File: src/rtl/lsu_mem_initiator_if.sv
// ----------------------------------------------------------------------------
// Bus interfaces for lsu_mem_initiator.
//
// lsu_req_if : core-side request/response channel.
//   master = execute stage, slave = load/store initiator.
//   req_valid/req_ready  request handshake
//   req_store            1 = store, 0 = load
//   req_funct3           RISC-V funct3 of the access
//   req_addr             byte address
//   req_wdata            store data, right-aligned
//   rsp_valid/rsp_ready  response handshake
//   rsp_rdata            extended load result (0 for stores and faults)
//   rsp_err              access fault, no write performed
//
// lsu_mem_if : byte-lane data memory port.
//   master = load/store initiator, slave = data memory.
//   mem_addr   byte address
//   mem_wdata  write data, right-aligned
//   mem_wren   write enable
//   mem_width  00 byte, 01 half, 11 word
//   mem_sign   sign-extend loads
//   mem_rdata  read data, valid the cycle after the address is presented
// ----------------------------------------------------------------------------
interface lsu_req_if #(
    parameter int DATA_W = 32
);
    logic              req_valid;
    logic              req_ready;
    logic              req_store;
    logic [2:0]        req_funct3;
    logic [31:0]       req_addr;
    logic [DATA_W-1:0] req_wdata;
    logic              rsp_valid;
    logic              rsp_ready;
    logic [DATA_W-1:0] rsp_rdata;
    logic              rsp_err;

    modport master (
        output req_valid, req_store, req_funct3, req_addr, req_wdata, rsp_ready,
        input  req_ready, rsp_valid, rsp_rdata, rsp_err
    );

    modport slave (
        input  req_valid, req_store, req_funct3, req_addr, req_wdata, rsp_ready,
        output req_ready, rsp_valid, rsp_rdata, rsp_err
    );
endinterface

interface lsu_mem_if #(
    parameter int ADDR_W = 10,
    parameter int DATA_W = 32
);
    logic [ADDR_W-1:0] mem_addr;
    logic [DATA_W-1:0] mem_wdata;
    logic              mem_wren;
    logic [1:0]        mem_width;
    logic              mem_sign;
    logic [DATA_W-1:0] mem_rdata;

    modport master (
        output mem_addr, mem_wdata, mem_wren, mem_width, mem_sign,
        input  mem_rdata
    );

    modport slave (
        input  mem_addr, mem_wdata, mem_wren, mem_width, mem_sign,
        output mem_rdata
    );
endinterface

File: src/rtl/lsu_mem_initiator.sv
// ----------------------------------------------------------------------------
// lsu_mem_initiator
//
// Load/store initiator between the execute stage and a byte-lane data memory
// with synchronous RAM lanes. One request is handled at a time:
//   IDLE -> ACCESS -> READ -> DONE   (legal load)
//   IDLE -> ACCESS -> DONE           (legal store, one-cycle write pulse)
//   IDLE -> DONE                     (illegal request, rsp_err=1)
// Address, width and sign are held across ACCESS and READ so the memory's
// output steering mux stays settled while its read data is captured.
//
// Ports:
//   clk    system clock, rising edge
//   rst_n  asynchronous active-low reset
//   req    lsu_req_if.slave  - request/response channel from the core
//   mem    lsu_mem_if.master - data memory port
//
// Build option:
//   LSU_MISALIGN_TRAP_EN  when defined, a misaligned half or word access is
//                         faulted in IDLE (no memory cycle). When undefined,
//                         misaligned accesses are passed to the memory, which
//                         performs the lane rotation.
// ----------------------------------------------------------------------------
module lsu_mem_initiator #(
    parameter int ADDR_W = 10,
    parameter int DATA_W = 32
) (
    input  logic      clk,
    input  logic      rst_n,
    lsu_req_if.slave  req,
    lsu_mem_if.master mem
);

    typedef enum logic [1:0] {
        S_IDLE,
        S_ACCESS,
        S_READ,
        S_DONE
    } state_t;

    state_t            r_state;
    logic              r_store;
    logic              r_req_ready;
    logic              r_rsp_valid;
    logic              r_rsp_err;
    logic [DATA_W-1:0] r_rsp_rdata;
    logic [ADDR_W-1:0] r_mem_addr;
    logic [DATA_W-1:0] r_mem_wdata;
    logic              r_mem_wren;
    logic [1:0]        r_mem_width;
    logic              r_mem_sign;

    logic [1:0]        w_width;
    logic              w_sign;
    logic              w_illegal;

    // funct3 decode into memory width/sign plus legality of the request.
    always_comb begin
        w_width   = 2'b11;
        w_sign    = 1'b0;
        w_illegal = 1'b0;
        if (req.req_store) begin
            case (req.req_funct3)
                3'b000:  w_width = 2'b00;
                3'b001:  w_width = 2'b01;
                3'b010:  w_width = 2'b11;
                default: w_illegal = 1'b1;
            endcase
        end else begin
            case (req.req_funct3)
                3'b000:  begin w_width = 2'b00; w_sign = 1'b1; end
                3'b001:  begin w_width = 2'b01; w_sign = 1'b1; end
                3'b010:  begin w_width = 2'b11; w_sign = 1'b0; end
                3'b100:  begin w_width = 2'b00; w_sign = 1'b0; end
                3'b101:  begin w_width = 2'b01; w_sign = 1'b0; end
                default: w_illegal = 1'b1;
            endcase
        end
        // Anything beyond the memory's byte address range faults.
        if (|req.req_addr[31:ADDR_W]) begin
            w_illegal = 1'b1;
        end
`ifdef LSU_MISALIGN_TRAP_EN
        if ((w_width == 2'b01 && req.req_addr[0]) ||
            (w_width == 2'b11 && req.req_addr[1:0] != 2'b00)) begin
            w_illegal = 1'b1;
        end
`endif
    end

    always_ff @(posedge clk or negedge rst_n) begin
        if (!rst_n) begin
            r_state     <= S_IDLE;
            r_store     <= 1'b0;
            r_req_ready <= 1'b1;
            r_rsp_valid <= 1'b0;
            r_rsp_err   <= 1'b0;
            r_rsp_rdata <= '0;
            r_mem_addr  <= '0;
            r_mem_wdata <= '0;
            r_mem_wren  <= 1'b0;
            r_mem_width <= 2'b11;
            r_mem_sign  <= 1'b0;
        end else begin
            case (r_state)
                S_IDLE: begin
                    if (req.req_valid) begin
                        r_req_ready <= 1'b0;
                        r_store     <= req.req_store;
                        if (w_illegal) begin
                            // Fault without touching the memory port.
                            r_rsp_err   <= 1'b1;
                            r_rsp_rdata <= '0;
                            r_rsp_valid <= 1'b1;
                            r_state     <= S_DONE;
                        end else begin
                            r_mem_addr  <= req.req_addr[ADDR_W-1:0];
                            r_mem_width <= w_width;
                            r_mem_sign  <= w_sign;
                            r_mem_wdata <= req.req_wdata;
                            r_mem_wren  <= req.req_store;
                            r_state     <= S_ACCESS;
                        end
                    end
                end
                S_ACCESS: begin
                    // Write pulse lasts only this cycle; address stays put.
                    r_mem_wren <= 1'b0;
                    if (r_store) begin
                        r_rsp_rdata <= '0;
                        r_rsp_valid <= 1'b1;
                        r_state     <= S_DONE;
                    end else begin
                        r_state <= S_READ;
                    end
                end
                S_READ: begin
                    // RAM output is valid now; extension is done by the
                    // memory steering mux using the held width/sign.
                    r_rsp_rdata <= mem.mem_rdata;
                    r_rsp_valid <= 1'b1;
                    r_state     <= S_DONE;
                end
                S_DONE: begin
                    if (req.rsp_ready) begin
                        r_rsp_valid <= 1'b0;
                        r_rsp_err   <= 1'b0;
                        r_rsp_rdata <= '0;
                        r_req_ready <= 1'b1;
                        r_state     <= S_IDLE;
                    end
                end
                default: begin
                    r_state     <= S_IDLE;
                    r_req_ready <= 1'b1;
                    r_rsp_valid <= 1'b0;
                    r_mem_wren  <= 1'b0;
                end
            endcase
        end
    end

    assign req.req_ready = r_req_ready;
    assign req.rsp_valid = r_rsp_valid;
    assign req.rsp_err   = r_rsp_err;
    assign req.rsp_rdata = r_rsp_rdata;
    assign mem.mem_addr  = r_mem_addr;
    assign mem.mem_wdata = r_mem_wdata;
    assign mem.mem_wren  = r_mem_wren;
    assign mem.mem_width = r_mem_width;
    assign mem.mem_sign  = r_mem_sign;

endmodule

File: src/flat_wrapper.sv
// flat-port wrapper written by rule: the top's interface ports become plain ports
module lsu_mem_initiator_flat 
#(
    parameter int ADDR_W = 10,
    parameter int DATA_W = 32
)
  (clk, rst_n, req_req_valid, req_req_store, req_req_funct3, req_req_addr, req_req_wdata, req_rsp_ready, req_req_ready, req_rsp_valid, req_rsp_rdata, req_rsp_err, mem_mem_addr, mem_mem_wdata, mem_mem_wren, mem_mem_width, mem_mem_sign, mem_mem_rdata);
  lsu_req_if #(.DATA_W(DATA_W)) req_i ();
  lsu_mem_if #(.ADDR_W(ADDR_W), .DATA_W(DATA_W)) mem_i ();
  input  logic clk;
  input  logic rst_n;
  input wire logic [$bits(req_i.req_valid)-1:0] req_req_valid;
  input wire logic [$bits(req_i.req_store)-1:0] req_req_store;
  input wire logic [$bits(req_i.req_funct3)-1:0] req_req_funct3;
  input wire logic [$bits(req_i.req_addr)-1:0] req_req_addr;
  input wire logic [$bits(req_i.req_wdata)-1:0] req_req_wdata;
  input wire logic [$bits(req_i.rsp_ready)-1:0] req_rsp_ready;
  output wire logic [$bits(req_i.req_ready)-1:0] req_req_ready;
  output wire logic [$bits(req_i.rsp_valid)-1:0] req_rsp_valid;
  output wire logic [$bits(req_i.rsp_rdata)-1:0] req_rsp_rdata;
  output wire logic [$bits(req_i.rsp_err)-1:0] req_rsp_err;
  output wire logic [$bits(mem_i.mem_addr)-1:0] mem_mem_addr;
  output wire logic [$bits(mem_i.mem_wdata)-1:0] mem_mem_wdata;
  output wire logic [$bits(mem_i.mem_wren)-1:0] mem_mem_wren;
  output wire logic [$bits(mem_i.mem_width)-1:0] mem_mem_width;
  output wire logic [$bits(mem_i.mem_sign)-1:0] mem_mem_sign;
  input wire logic [$bits(mem_i.mem_rdata)-1:0] mem_mem_rdata;
  assign req_i.req_valid = req_req_valid;
  assign req_i.req_store = req_req_store;
  assign req_i.req_funct3 = req_req_funct3;
  assign req_i.req_addr = req_req_addr;
  assign req_i.req_wdata = req_req_wdata;
  assign req_i.rsp_ready = req_rsp_ready;
  assign req_req_ready = req_i.req_ready;
  assign req_rsp_valid = req_i.rsp_valid;
  assign req_rsp_rdata = req_i.rsp_rdata;
  assign req_rsp_err = req_i.rsp_err;
  assign mem_mem_addr = mem_i.mem_addr;
  assign mem_mem_wdata = mem_i.mem_wdata;
  assign mem_mem_wren = mem_i.mem_wren;
  assign mem_mem_width = mem_i.mem_width;
  assign mem_mem_sign = mem_i.mem_sign;
  assign mem_i.mem_rdata = mem_mem_rdata;
  lsu_mem_initiator #(.ADDR_W(ADDR_W), .DATA_W(DATA_W)) u_core (.clk(clk), .rst_n(rst_n), .req(req_i), .mem(mem_i));
endmodule
File: config.mk
export PLATFORM = ihp-sg13g2
export DESIGN_NAME = lsu_mem_initiator_flat
export DESIGN_NICKNAME = d
export VERILOG_FILES = /design/src/rtl/lsu_mem_initiator_if.sv /design/src/rtl/lsu_mem_initiator.sv /design/src/flat_wrapper.sv
export SDC_FILE = /design/constraint.sdc
export NUM_CORES = 1
export LEC_CHECK = 0
export ABC_AREA = 1
export BUFFER_PORTS_ARGS = -buffer_cell sg13g2_buf_2
export CAP_MARGIN = 20
export CORE_MARGIN = 25
export CORE_UTILIZATION = 30
export DETAILED_ROUTE_END_ITERATION = 10
export HOLD_SLACK_MARGIN = 0.05
export PLACE_DENSITY = 0.55
export SLEW_MARGIN = 10
export SYNTH_ARGS = -nofsm -noshare
export SYNTH_HDL_FRONTEND = slang
export SYNTH_SLANG_ARGS = --single-unit
File: constraint.sdc
create_clock -name clk -period 1.8 [get_ports clk]
set_input_delay 0.09 -clock clk [delete_from_list [all_inputs] [get_ports clk]]
set_output_delay 0.09 -clock clk [all_outputs]
set_load 0.02 [all_outputs]
* Word-level counts from Yosys, hierarchy flattened
Index checks and enable logic that the tools add are counted.
** Operators by class
- Add/sub/neg operators :: 0
- Multipliers :: 0
- Divide/modulo/power cells :: 0
- Order comparisons :: 0
- Equality and inequality tests :: 12
- Shift-type cells :: 0
- Muxes and demuxes :: 31
- Bitwise gates (word level) :: 1
- Reductions and logical operators :: 17
** Operators with widths (number)
- two-way mux 32 bit :: 4
- one-hot mux 32 bit (4 select lines) :: 1
- OR reduction 22 bit :: 1
- two-way mux 1 bit :: 15
- AND reduction 3 bit :: 3
- two-way mux 2 bit :: 4
- one-hot mux 2 bit (2 select lines) :: 2
- one-hot mux 2 bit (4 select lines) :: 1
- AND reduction 4 bit :: 2
- equality test 3 bit, second input constant :: 2
- != test 2 bit, second input constant :: 3
- one-hot mux 1 bit (2 select lines) :: 3
- OR reduction 2 bit :: 3
- OR reduction 5 bit :: 1
- equality test 2 bit, second input constant :: 2
- != test 2 x 1 -> 1 bit, second input constant :: 2
- one-hot mux 1 bit (4 select lines) :: 1
- AND reduction 2 bit :: 2
- nonzero test 2 bit :: 2
- equality test 3 x 1 -> 1 bit, second input constant :: 1
- equality test 3 x 2 -> 1 bit, second input constant :: 1
- zero test 3 bit :: 1
- OR reduction 3 bit :: 1
- equality test 2 x 1 -> 1 bit, second input constant :: 1
- other kinds (2) :: 2
** Storage, ports and cells
- Register bits after elaboration :: 84
- Bits in latches :: 0
- Bits in writable memories :: 0
- Bits in read-only memories :: 0
- Input port bits :: 104
- Output and inout port bits :: 81
- Logic and storage cells :: 72
- Memories kept :: 0

* Longest topological paths before layout
Gate-level depths: netlist of the first run.
- Word-level depth :: 8
- Depth in mapped cells :: 10
- Gate-level depth less buffers :: 9

* Worst setup path after synthesis of the first run
Ideal clock, no wire load.
- Path kind :: flip-flop to flip-flop
- From :: reg u_core.r_state[1]
- To :: reg u_core.r_rsp_rdata[0] (netlist: u_core.req.rsp_rdata[0])
- Arrival time :: 823 ps
- Data required time :: 1681 ps
- Setup slack :: 857 ps
- Cell stages (with the launch flop) :: 9
- Path buffers :: 1
- Clock period less this slack :: 943 ps
- Cells stage by stage :: dfrbpq_1 > nor2_2 > inv_1 > o21ai_1 > a21oi_2 > nand2_2 > buf_8 > nand2_2 > nand2_1
** On the way
- Cells in the longest elaborated chain, start to end :: 3
- Elaborated cells between the ends (all ways) :: 10
- Those cells by class :: eq/ne: 7; mux: 1; reduce/logical: 2
** Ends and longest elaborated chain
- start: declaration :: line lsu_mem_initiator.sv:41 : state_t r_state;
- start signal: assignment :: line lsu_mem_initiator.sv:93 : r_state <= S_IDLE;
- start signal: assignment :: line lsu_mem_initiator.sv:115 : r_state <= S_DONE;
- start signal: assignment :: line lsu_mem_initiator.sv:122 : r_state <= S_ACCESS;
- equality test 2 x 1 -> 1 bit, or another cell as far along :: line lsu_mem_initiator.sv:105 : case (r_state)
- != test 2 x 1 -> 1 bit (no source line) or != test 2 bit (tied branches)
- AND reduction 4 bit (no source line)
- end signal: assignment :: line lsu_mem_initiator.sv:140 : r_rsp_rdata <= mem.mem_rdata;
- end: declaration :: line lsu_mem_initiator.sv:46 : logic [DATA_W-1:0] r_rsp_rdata;
Several ways; a longest one is shown, not always the timed one.
A chain may end at the register's enable or synchronous reset.

* Worst setup path in the final report of the first run
- From :: in req_req_funct3[0]
- To :: reg u_core.r_mem_addr[2] (netlist: u_core.mem.mem_addr[2])
** On the way
- Cells in the longest elaborated chain, start to end :: 7
- Elaborated cells between the ends (all ways) :: 13
- Those cells by class :: eq/ne: 4; mux: 4; bitwise: 1; reduce/logical: 4
** Ends and longest elaborated chain
- start: declaration :: line flat_wrapper.sv:14 : input wire logic [$bits(req_i.req_funct3)-1:0] req_req_funct3;
- equality test 3 x 1 -> 1 bit, or another cell as far along :: line lsu_mem_initiator.sv:63, lsu_mem_initiator.sv:70
- OR reduction 5 bit (no source line) or OR reduction 3 bit (tied branches)
- two-way mux 1 bit, on equally long branches :: line lsu_mem_initiator.sv:70, lsu_mem_initiator.sv:63
- two-way mux 1 bit (*) :: line lsu_mem_initiator.sv:62 : if (req.req_store) begin
- two-way mux 1 bit (*) :: line lsu_mem_initiator.sv:80 : if (|req.req_addr[31:ADDR_W]) begin
- inverter 1 bit (no source line) (*)
- AND reduction 3 bit (no source line) (*)
- end signal: assignment :: line lsu_mem_initiator.sv:117 : r_mem_addr <= req.req_addr[ADDR_W-1:0];
- end: declaration :: line lsu_mem_initiator.sv:47 : logic [ADDR_W-1:0] r_mem_addr;
Mark *: on every way between the ends. The rest lies on a longest branch, timed or not.

==> results of run 1 <==
==> cell families after synthesis <==
| family | share of synthesized area [%] |
|---|---|
| flops | 61.4 |
| compound gates | 7.31 |
| simple gates | 23.6 |
| buf+inv | 7.72 |
==> metal layers <==
layer | up-vias | wire length (um) | GRT usage, %
Metal1 | 1920 | - | -
Metal5 | - | 0 | 0
Metal4 | 0 | 125 | 0
Metal3 | 16 | 8570 | 10.4
Metal2 | 1545 | 9680 | 14.8
==> Yosys cell counts, drive strengths merged <==
cell type	instances	area [um^2]
nand3	4	36.3
a21oi	3	32.7
nor2b	3	27.2
a21o	1	12.7
buf	16	216
o21ai	49	445
nor2	20	189
nand2	164	1320
dfrbpq	84	4120
inv	55	301
nand2b	1	9.07
==> critical path, delay by kind of cell <==
family	cells	cell delay (ns)
AND/OR/NAND/NOR	5	0.53
buffers and inverters	5	0.85
AO/OA/AOI/OAI	1	0.10
==> layout by cell type, fill, tap and decap left out <==
master         synthesis  routed
buf_8                  3       1
nand2b_1               1       1
dlygate4sd3_1          0      80
inv_2                  1       1
nand3_1                4       4
inv_1                 54      66
nand2_2               35      35
a21o_1                 1       1
nand2_1              129     129
a21oi_1                2       2
nor2_1                 8       8
buf_4                  6       1
buf_16                 0      16
dfrbpq_1              84      84
buf_2                  4     188
nor2b_1                3       3
buf_1                  3      41
a21oi_2                1       1
o21ai_1               49      49
nor2_2                12      12
==> what timing repair did <==
| item | 4_1_cts | 5_1_grt |
|---|---|---|
| hold buffers | 80 | 0 |
| endpoints found under the hold margin | 80 | 0 |
| gates resized for setup | 0 | 0 |
==> flip-flops by register name, indices dropped and copies added (netlist names) <==
register              flops
u_core.req.rsp_err        1
u_core.req.rsp_rdata     32
u_core.mem.mem_wren       1
u_core.mem.mem_addr      10
u_core.mem.mem_sign       1
u_core.req.req_ready      1
u_core.mem.mem_wdata     32
u_core.mem.mem_width      2
u_core.r_state            2
u_core.r_store            1
u_core.req.rsp_valid      1
==> final timing paths <==
kind / startpoint / to / slack (ns)
worst min-delay path: req_req_funct3[2] / u_core.mem.mem_width[1] / 0.06
worst max register to register: u_core.r_state[1] / u_core.mem.mem_addr[2] / 0.49
worst min register to register: u_core.req.rsp_rdata[20] / u_core.req.rsp_rdata[20] / 0.29
max in group asynchronous: rst_n / u_core.req.rsp_rdata[12] / 1.27
worst max-delay path: req_req_funct3[0] / u_core.mem.mem_addr[2] / 0.39
min in group asynchronous: rst_n / u_core.req.rsp_rdata[20] / 0.20
==> power breakdown <==
part,internal (mW),switching (mW)
Sequential,2.97,0.122
Clock,1.35,0.611
Combinational,0.533,0.709
==> final cells by class <==
class	count	area, um^2	share of cell area (%)
Clock inverter	12	65.3	0.615
Multi-Input combinational cell	245	2070	19.5
Inverter	55	301	2.84
Timing Repair Buffer	310	3320	31.3
Sequential cell	84	4120	38.7
Clock buffer	17	749	7.05
==> stage by stage <==
step	instances	hold slack [ns]	instance area, um^2	power [mW]	util [%]
floorplan	400	0.187	6700	3.80	-
global placement	614	0.258	8500	4.26	38.8
detailed placement	614	0.262	8500	4.27	38.8
CTS	723	0.0515	10600	6.37	48.4
global route	723	0.0774	10600	6.57	48.4
finish	723	0.0625	10600	6.29	48.4
==> impl_metrics.xml, run 1 <==
<?xml version="1.0" encoding="UTF-8"?>
<metrics>
  <group name="status">
    <metric name="run_status" unit="">finished with violations</metric>
    <metric name="violations_in_the_final_reports" unit="">max-fanout violations</metric>
  </group>
  <group name="critical_path">
    <metric name="cp_slowest_cell" unit="">dlygate4sd3_1</metric>
    <metric name="worst_setup_path_category" unit="">in2reg</metric>
    <metric name="critical_path.max_stage_delay" unit="ns">0.37</metric>
    <metric name="critical_path.cell_chain" unit="">dlygate4sd3_1, buf_2, inv_1, nand2_1, nand2_1, nand2_1, nor2_2, nand2_1, buf_1, buf_1, o21ai_1</metric>
    <metric name="cp.arrival" unit="ns">1.57</metric>
    <metric name="setup.worst_path.start_class" unit="">primary input</metric>
    <metric name="worst_setup_path_end_kind" unit="">register</metric>
    <metric name="critical-path-top-cell-by-count" unit="">nand2_1</metric>
    <metric name="required" unit="ns">1.96</metric>
    <metric name="critical_path_peak_fanout" unit="">8</metric>
    <metric name="reg2reg_depth" unit="">7</metric>
  </group>
  <group name="timing">
    <metric name="maxSlewViolCount" unit="">0</metric>
    <metric name="slew-limit-headroom" unit="%">85.4</metric>
    <metric name="drv_fanout" unit="">1</metric>
    <metric name="setup_tns" unit="ns">0</metric>
    <metric name="grt_setup_unrepaired" unit="">false</metric>
    <metric name="layout_worst_path_cycle_share" unit="%">78.3</metric>
    <metric name="final_period_minus_worst_setup_slack" unit="ns">1.41</metric>
    <metric name="worst_clock_skew" unit="ns">0.00226</metric>
    <metric name="timing.final.ws_setup" unit="ns">0.391</metric>
    <metric name="timing_worst_slew_pin_value" unit="ns">0.367</metric>
    <metric name="clock.fmax" unit="GHz">0.710</metric>
    <metric name="setup_viol_count_final" unit="">0</metric>
    <metric name="hold_viol" unit="">0</metric>
  </group>
  <group name="grt">
    <metric name="grtUsageTotal" unit="%">6.17</metric>
    <metric name="globalRouteOverflowTotal" unit="">0</metric>
    <metric name="grt_antenna_before_repair" unit="">0</metric>
    <metric name="global_route_wire_length_before_repair" unit="um">27300</metric>
    <metric name="number_of_global_route_vias_before_repair" unit="">3915</metric>
    <metric name="grt_start_max_net_pins" unit="">17</metric>
  </group>
  <group name="detailed_routing">
    <metric name="total_wirelength_of_the_detailed_routed_design" unit="um">18400</metric>
    <metric name="route.detailed.vias_per_inst" unit="">4.81</metric>
    <metric name="post-route-drc-count" unit="">0</metric>
    <metric name="first_pass_iters" unit="">4</metric>
    <metric name="first_iter_violations" unit="">104</metric>
    <metric name="final_antenna_net_count" unit="">0</metric>
    <metric name="via_count" unit="">3481</metric>
    <metric name="drt-wirelength-per-cell" unit="um">25.4</metric>
  </group>
  <group name="job">
    <metric name="timing.max_cap.violations" unit="">0</metric>
  </group>
  <group name="finish">
    <metric name="area_added_between_synthesis_and_finish" unit="%">58.5</metric>
    <metric name="antenna-diode-count" unit="">0</metric>
    <metric name="drive_gt1_share" unit="%">35.3</metric>
    <metric name="layout.filler_cells" unit="">1252</metric>
    <metric name="final_net_count" unit="">817</metric>
  </group>
  <group name="clock_network">
    <metric name="clock_latency" unit="ns">0.29</metric>
    <metric name="postCtsSetupBuffers" unit="">0</metric>
    <metric name="clkSlewWorstSetupHoldPaths" unit="ns">0.03</metric>
    <metric name="cts.htree.levels" unit="">4</metric>
    <metric name="cts.sink_count" unit="">84</metric>
    <metric name="deepest_clock_path_buffer_count" unit="">2</metric>
    <metric name="root_buffer" unit="">buf_8</metric>
    <metric name="tritoncts" unit="">done</metric>
    <metric name="tritoncts.num_buffers" unit="">17</metric>
  </group>
  <group name="synth">
    <metric name="postSynthRegisterBits" unit="">84</metric>
    <metric name="synth-warning-count" unit="">1</metric>
    <metric name="syn_area" unit="mm^2">0.00670</metric>
    <metric name="synthCells" unit="">400</metric>
    <metric name="synth_nets" unit="">504</metric>
    <metric name="synth_seq_area_share" unit="%">61.4</metric>
    <metric name="postSynthAreaPerCell" unit="um^2">16.8</metric>
    <metric name="post_synth_num_cell_types" unit="">18</metric>
  </group>
  <group name="placement">
    <metric name="hpwl" unit="um">14200</metric>
    <metric name="setup_slack_after_placement" unit="ns">0.446</metric>
    <metric name="i_o_buffers" unit="">184</metric>
    <metric name="place.gp.congestion" unit="">0.590</metric>
  </group>
  <group name="power">
    <metric name="max-vdd-ir-drop" unit="mV">4.56</metric>
    <metric name="static-leakage-power" unit="nW">798</metric>
    <metric name="power.density_cell_area" unit="mW/mm^2">592</metric>
  </group>
  <group name="floorplan">
    <metric name="pin_count" unit="">185</metric>
    <metric name="core_region_area" unit="mm^2">0.0219</metric>
    <metric name="floorplan.die.width" unit="um">199</metric>
    <metric name="die_h" unit="um">199</metric>
    <metric name="tapcell_count" unit="">0</metric>
    <metric name="row_count" unit="">39</metric>
    <metric name="die_outline_area" unit="mm^2">0.0398</metric>
    <metric name="initial_utilization" unit="%">30.5</metric>
  </group>
  <group name="worst_hold_path">
    <metric name="min-delay-path-class" unit="">in2reg</metric>
    <metric name="worst_hold_path_depth" unit="">4</metric>
  </group>
</metrics>
Power figures use the tool's default switching activity.
==> run 2: changes to the inputs <==
- clock period: 1.8 -> 1.44 ns (I/O delays scaled with it)
==> run 2 against run 1 <==
Effect of this change:
- the run still ends with max-fanout violations unresolved
- via count is 0.34% higher
- worst setup slack worse by 0.26 ns
- cell area hardly changed
- clock-buffer cell count stayed put
- global-route usage hardly changed
- total power is 25% higher
- die area stayed put
- flip-flop and latch count stayed put
- worst hold slack better by 0.022 ns
- sequential power is 25% higher
- sequential share of layout area hardly changed
- core utilization hardly changed
- critical endpoint is now u_core.req.rsp_rdata[24]
- largest cell class unchanged
- largest power group unchanged
==> impl_metrics.xml, run 2 (synthesized netlist as in run 1, its figures left out) <==
<?xml version="1.0" encoding="UTF-8"?>
<metrics>
  <group name="detailed_routing">
    <metric name="first_iter_violations" unit="">162</metric>
    <metric name="final_antenna_net_count" unit="">0</metric>
    <metric name="metal4WireLength" unit="um">138</metric>
    <metric name="post-route-drc-count" unit="">0</metric>
    <metric name="total_wirelength_of_the_detailed_routed_design" unit="um">18200</metric>
    <metric name="route.detailed.vias_per_inst" unit="">4.87</metric>
    <metric name="via_count" unit="">3493</metric>
    <metric name="dr_wl_metal3" unit="um">8380</metric>
    <metric name="first_pass_iters" unit="">6</metric>
    <metric name="wirelength_metal2" unit="um">9680</metric>
    <metric name="drt-wirelength-per-cell" unit="um">25.4</metric>
  </group>
  <group name="finish">
    <metric name="leading_cell_type_in_the_layout_fill_and_taps_excluded" unit="">buf_2</metric>
    <metric name="total_non_filler_cell_area_in_the_finished_layout" unit="mm^2">0.0106</metric>
    <metric name="final_net_count" unit="">811</metric>
    <metric name="layout.filler_cells" unit="">1258</metric>
    <metric name="drive_gt1_share" unit="%">36.1</metric>
    <metric name="antenna-diode-count" unit="">0</metric>
    <metric name="area_added_between_synthesis_and_finish" unit="%">58.5</metric>
    <metric name="layout_common_cells" unit="">buf_2, nand2_1, dfrbpq_1</metric>
    <metric name="post-route-util" unit="%">48.4</metric>
    <metric name="finalNonFillerCells" unit="">717</metric>
  </group>
  <group name="placement">
    <metric name="setup_slack_after_placement" unit="ns">0.121</metric>
    <metric name="dpl-instance-area" unit="mm^2">0.00850</metric>
    <metric name="dpl.cell_count" unit="">608</metric>
    <metric name="hpwl" unit="um">14200</metric>
    <metric name="place.gp.congestion" unit="">0.591</metric>
    <metric name="i_o_buffers" unit="">184</metric>
  </group>
  <group name="critical_path">
    <metric name="r2r_setup_slack" unit="ns">0.17</metric>
    <metric name="reg2reg_depth" unit="">9</metric>
    <metric name="worst_setup_path_end_kind" unit="">register</metric>
    <metric name="critical_path_peak_fanout" unit="">8</metric>
    <metric name="required" unit="ns">1.61</metric>
    <metric name="regToRegEndpoint" unit="">u_core.req.rsp_rdata[24]</metric>
    <metric name="worst_setup_path_category" unit="">in2reg</metric>
    <metric name="cp.arrival" unit="ns">1.48</metric>
    <metric name="regToRegStartpoint" unit="">u_core.r_state[1]</metric>
    <metric name="setup.worst_path.start_class" unit="">primary input</metric>
  </group>
  <group name="floorplan">
    <metric name="core_region_area" unit="mm^2">0.0219</metric>
    <metric name="die_outline_area" unit="mm^2">0.0398</metric>
    <metric name="initial_utilization" unit="%">30.5</metric>
    <metric name="tapcell_count" unit="">0</metric>
    <metric name="pin_count" unit="">185</metric>
    <metric name="die_h" unit="um">199</metric>
    <metric name="floorplan.die.width" unit="um">199</metric>
    <metric name="row_count" unit="">39</metric>
  </group>
  <group name="clock_network">
    <metric name="tritoncts.num_buffers" unit="">17</metric>
    <metric name="clkSlewWorstSetupHoldPaths" unit="ns">0.03</metric>
    <metric name="root_buffer" unit="">buf_8</metric>
    <metric name="cts.sink_count" unit="">84</metric>
    <metric name="deepest_clock_path_buffer_count" unit="">2</metric>
    <metric name="clock_latency" unit="ns">0.29</metric>
    <metric name="cts.htree.levels" unit="">4</metric>
    <metric name="tritoncts" unit="">done</metric>
  </group>
  <group name="timing">
    <metric name="grt_setup_unrepaired" unit="">false</metric>
    <metric name="layout_worst_path_cycle_share" unit="%">90.6</metric>
    <metric name="maxSlewViolCount" unit="">0</metric>
    <metric name="slew-limit-headroom" unit="%">90.2</metric>
    <metric name="setup_viol_count_final" unit="">0</metric>
    <metric name="timing_worst_slew_pin_value" unit="ns">0.245</metric>
    <metric name="drv_fanout" unit="">1</metric>
    <metric name="timing.final.ws_setup" unit="ns">0.136</metric>
    <metric name="worst_clock_skew" unit="ns">0.00175</metric>
    <metric name="setup_tns" unit="ns">0</metric>
    <metric name="clock.fmax" unit="GHz">0.767</metric>
    <metric name="hold_viol" unit="">0</metric>
    <metric name="final_period_minus_worst_setup_slack" unit="ns">1.30</metric>
    <metric name="hold-worst-slack" unit="ns">0.0845</metric>
  </group>
  <group name="grt">
    <metric name="number_of_global_route_vias_before_repair" unit="">3863</metric>
    <metric name="grtUsageTotal" unit="%">6.12</metric>
    <metric name="grt_antenna_before_repair" unit="">0</metric>
    <metric name="globalRouteOverflowTotal" unit="">0</metric>
    <metric name="global_route_wire_length_before_repair" unit="um">27100</metric>
    <metric name="grt_start_max_net_pins" unit="">17</metric>
  </group>
  <group name="worst_hold_path">
    <metric name="worstHoldEndpoint" unit="">u_core.req.req_ready</metric>
    <metric name="worstHoldStart" unit="">req_req_valid</metric>
    <metric name="min-delay-path-class" unit="">in2reg</metric>
    <metric name="worst_hold_path_depth" unit="">5</metric>
  </group>
  <group name="power">
    <metric name="p_total" unit="mW">7.84</metric>
    <metric name="static-leakage-power" unit="nW">798</metric>
    <metric name="max-vdd-ir-drop" unit="mV">14.5</metric>
    <metric name="power.density_cell_area" unit="mW/mm^2">738</metric>
  </group>
  <group name="status">
    <metric name="violations_in_the_final_reports" unit="">max-fanout violations</metric>
    <metric name="run_status" unit="">finished with violations</metric>
  </group>
  <group name="job">
    <metric name="timing.max_cap.violations" unit="">0</metric>
  </group>
</metrics>
[run 2: changes by cell type in the layout (fill, tap and decap cells not counted)]
cell	before	now
nand2_1	129	128
buf_1	41	32
buf_4	1	4
buf_8	1	2
buf_2	188	187
nand2_2	35	36
[run 2: final cells by class]
class / instances / area, um^2 / share of cell area [%]
clock inverter: 12 / 65.3 / 0.615
timing repair buffer: 304 / 3320 / 31.2
clock buffer: 17 / 749 / 7.06
inverter: 55 / 301 / 2.84
multi-input combinational: 245 / 2070 / 19.5
sequential: 84 / 4120 / 38.7
[run 2: worst max path at each step]
stage	to	startpoint	cells after the start
5_1_grt	u_core.req.rsp_rdata[10]	req_req_store	12
3_3_place_gp	u_core.mem.mem_addr[6]	req_req_addr[14]	10
3_5_place_dp	u_core.mem.mem_wdata[22]	req_req_addr[14]	10
2_1_floorplan	u_core.req.rsp_rdata[0]	u_core.r_state[1]	8
4_1_cts	u_core.mem.mem_wdata[10]	req_req_store	11
6_report	u_core.req.rsp_rdata[24]	req_req_store	12
[run 2: power by group]
group	switching, mW	internal, mW
combinational	0.880	0.636
sequential	0.157	3.71
clock	0.773	1.69
[run 2: layer usage]
layer | share of wire, % | vias to the layer above | global-route usage, %
Metal5 | 0.0055 | - | 0
Metal4 | 0.76 | 2 | 0
Metal3 | 46 | 31 | 10.2
Metal2 | 53 | 1552 | 14.7
Metal1 | - | 1908 | -
[run 2: critical path: stages]
cell and delay, ns:
dlygate4sd3_1 0.36, buf_2 0.09, nand2_2 0.03, nand2_1 0.07
nand2_1 0.04, nand2_1 0.06, nor2_2 0.12, nand2_2 0.12
nand2_2 0.12, buf_1 0.25, nand2_2 0.08, nand2_1 0.04
[run 2: repair_timing]
action,4_1_cts,5_1_grt
hold endpoints to repair,81,0
setup buffers,0,0
hold buffers,80,0
endpoints found under the setup margin,0,13
resized for setup,0,1
==> run 3: changes to the inputs <==
- CORE_UTILIZATION: 30 -> 48
- MAX_ROUTING_LAYER: unset -> Metal4
- PLACE_DENSITY: 0.55 -> 0.82
==> run 3 against run 2 <==
Effect of this change:
- the flow still finishes with violations (max-fanout violations)
- highest routed layer is now Metal4
- clock-buffer cell count did not move
- via count is 12% higher
- register-to-register slack got worse by 0.03 ns
- critical path depth down 1
==> impl_metrics.xml, run 3 (synthesized netlist as in run 1, its figures left out) <==
<?xml version="1.0" encoding="UTF-8"?>
<metrics>
  <group name="critical_path">
    <metric name="regToRegEndpoint" unit="">u_core.mem.mem_addr[0]</metric>
    <metric name="cp.arrival" unit="ns">1.51</metric>
    <metric name="reg2reg_depth" unit="">7</metric>
    <metric name="worst_setup_path_end_kind" unit="">register</metric>
    <metric name="critical_path_peak_fanout" unit="">8</metric>
    <metric name="required" unit="ns">1.63</metric>
    <metric name="critPathCapture" unit="">u_core.mem.mem_addr[0]</metric>
    <metric name="r2r_setup_slack" unit="ns">0.14</metric>
    <metric name="worst_setup_path_category" unit="">in2reg</metric>
    <metric name="regToRegStartpoint" unit="">u_core.r_state[1]</metric>
    <metric name="worstSetupStartpoint" unit="">req_req_funct3[1]</metric>
    <metric name="setup.worst_path.start_class" unit="">primary input</metric>
  </group>
  <group name="clock_network">
    <metric name="tritoncts" unit="">done</metric>
    <metric name="clkSlewWorstSetupHoldPaths" unit="ns">0.03</metric>
    <metric name="cts.sink_count" unit="">84</metric>
    <metric name="deepest_clock_path_buffer_count" unit="">2</metric>
    <metric name="clock_latency" unit="ns">0.33</metric>
    <metric name="post_cts_sizing_count" unit="">0</metric>
    <metric name="tritoncts.num_buffers" unit="">17</metric>
    <metric name="cts.htree.levels" unit="">4</metric>
    <metric name="root_buffer" unit="">buf_4</metric>
  </group>
  <group name="finish">
    <metric name="final_net_count" unit="">818</metric>
    <metric name="layout_common_cells" unit="">buf_2, nand2_1, dlygate4sd3_1, dfrbpq_1, inv_1</metric>
    <metric name="multiInputGateArea" unit="mm^2">0.00207</metric>
    <metric name="leading_cell_type_in_the_layout_fill_and_taps_excluded" unit="">buf_2</metric>
    <metric name="post-route-util" unit="%">77.4</metric>
    <metric name="drive_gt1_share" unit="%">35.2</metric>
    <metric name="layout.filler_cells" unit="">497</metric>
    <metric name="finalNonFillerCells" unit="">724</metric>
    <metric name="sequential_cell_area" unit="mm^2">0.00412</metric>
    <metric name="area_added_between_synthesis_and_finish" unit="%">54.0</metric>
    <metric name="antenna-diode-count" unit="">0</metric>
  </group>
  <group name="timing">
    <metric name="drv_fanout" unit="">1</metric>
    <metric name="hold_viol" unit="">0</metric>
    <metric name="slew-limit-headroom" unit="%">90.4</metric>
    <metric name="setup_tns" unit="ns">0</metric>
    <metric name="grt_setup_unrepaired" unit="">false</metric>
    <metric name="maxSlewViolCount" unit="">0</metric>
    <metric name="final_period_minus_worst_setup_slack" unit="ns">1.33</metric>
    <metric name="layout_worst_path_cycle_share" unit="%">92.1</metric>
    <metric name="timing_worst_slew_pin_value" unit="ns">0.241</metric>
    <metric name="worst_clock_skew" unit="ns">0.00318</metric>
    <metric name="clock.fmax" unit="GHz">0.754</metric>
    <metric name="setup_viol_count_final" unit="">0</metric>
  </group>
  <group name="detailed_routing">
    <metric name="total_wirelength_of_the_detailed_routed_design" unit="um">21000</metric>
    <metric name="route.detailed.vias_per_inst" unit="">5.41</metric>
    <metric name="via_count" unit="">3915</metric>
    <metric name="first_pass_iters" unit="">4</metric>
    <metric name="first_iter_violations" unit="">261</metric>
    <metric name="final_antenna_net_count" unit="">0</metric>
    <metric name="drt-wirelength-per-cell" unit="um">29.0</metric>
    <metric name="post-route-drc-count" unit="">0</metric>
  </group>
  <group name="placement">
    <metric name="place.gp.congestion" unit="">0.744</metric>
    <metric name="dpl.cell_count" unit="">611</metric>
    <metric name="hpwl" unit="um">14300</metric>
    <metric name="i_o_buffers" unit="">184</metric>
  </group>
  <group name="floorplan">
    <metric name="floorplan.die.width" unit="um">168</metric>
    <metric name="pin_count" unit="">185</metric>
    <metric name="initial_utilization" unit="%">50.2</metric>
    <metric name="die_h" unit="um">168</metric>
    <metric name="tapcell_count" unit="">0</metric>
    <metric name="core_region_area" unit="mm^2">0.0133</metric>
    <metric name="row_count" unit="">30</metric>
    <metric name="die_outline_area" unit="mm^2">0.0283</metric>
  </group>
  <group name="status">
    <metric name="violations_in_the_final_reports" unit="">max-fanout violations</metric>
    <metric name="run_status" unit="">finished with violations</metric>
  </group>
  <group name="grt">
    <metric name="globalRouteOverflowTotal" unit="">0</metric>
    <metric name="grt_start_max_net_pins" unit="">17</metric>
    <metric name="global_route_wire_length_before_repair" unit="um">30700</metric>
    <metric name="grt_antenna_before_repair" unit="">0</metric>
    <metric name="number_of_global_route_vias_before_repair" unit="">3960</metric>
    <metric name="grtUsageTotal" unit="%">13.8</metric>
  </group>
  <group name="power">
    <metric name="power.density_cell_area" unit="mW/mm^2">675</metric>
    <metric name="max-vdd-ir-drop" unit="mV">19.7</metric>
    <metric name="static-leakage-power" unit="nW">291</metric>
  </group>
  <group name="worst_hold_path">
    <metric name="min-delay-path-class" unit="">in2reg</metric>
  </group>
  <group name="job">
    <metric name="timing.max_cap.violations" unit="">0</metric>
  </group>
</metrics>
==> run 3: cell count changes in the layout (fill, tap and decap cells not counted), sizes merged <==
cell         delta
dlygate4sd3     +4
buf             +3
==> run 3: worst min-delay path by stage <==
stage                       from  cells past startpoint  slack [ns]                        to
2_1_floorplan              rst_n                      0        0.17    u_core.mem.mem_addr[0]
3_3_place_gp   mem_mem_rdata[28]                      3        0.24  u_core.req.rsp_rdata[28]
3_5_place_dp   mem_mem_rdata[28]                      3        0.24  u_core.req.rsp_rdata[28]
4_1_cts         req_req_addr[11]                      8        0.09       u_core.mem.mem_wren
5_1_grt         req_req_addr[11]                      8        0.13       u_core.mem.mem_wren
6_report        req_req_addr[11]                      8        0.11       u_core.mem.mem_wren
==> run 3: cell type report <==
type                    count  area share, %
clock buffers              17           3.80
clock inverters            12          0.633
inverters                  55           2.92
multi-input cells         245           20.0
flip-flops and latches     84           39.9
repair buffers            311           32.7
==> run 3: stage by stage <==
stage                     total power, mW  hold WS [ns]  cell area, um^2  setup slack (ns)
final                                6.97         0.111            10300             0.114
after detailed placement             5.33         0.244             8490             0.176
after global routing                 7.25         0.127            10300           0.00698
after floorplan                      4.75         0.169             6700             0.497
after global placement               5.27         0.241             8490             0.254
after CTS                            6.95        0.0949            10300             0.172
==> run 3: worst max-delay path, stage by stage <==
cell and delay [ns]:
dlygate4sd3_1 0.37, buf_2 0.08, inv_2 0.04, nand2_1 0.08, nand2_1 0.05, nand2_1 0.07, nor2_2 0.11, nand2_1 0.15
buf_1 0.19, buf_1 0.17, o21ai_1 0.13
==> run 3: where the power goes <==
group | internal (mW) | switching, mW
registers | 3.70 | 0.174
logic | 0.673 | 0.960
clock network | 0.861 | 0.596
==> run 3: metal layers <==
metal	global-route usage [%]	wire, um
Metal5	-	0
Metal4	0.600	917
Metal3	14.7	8990
Metal2	25.7	11100
==> run 3: repair_timing <==
| item | 4_1_cts | 5_1_grt |
|---|---|---|
| hold buffers | 84 | 0 |
| hold endpoints to repair | 84 | 0 |
| setup buffers | 0 | 0 |
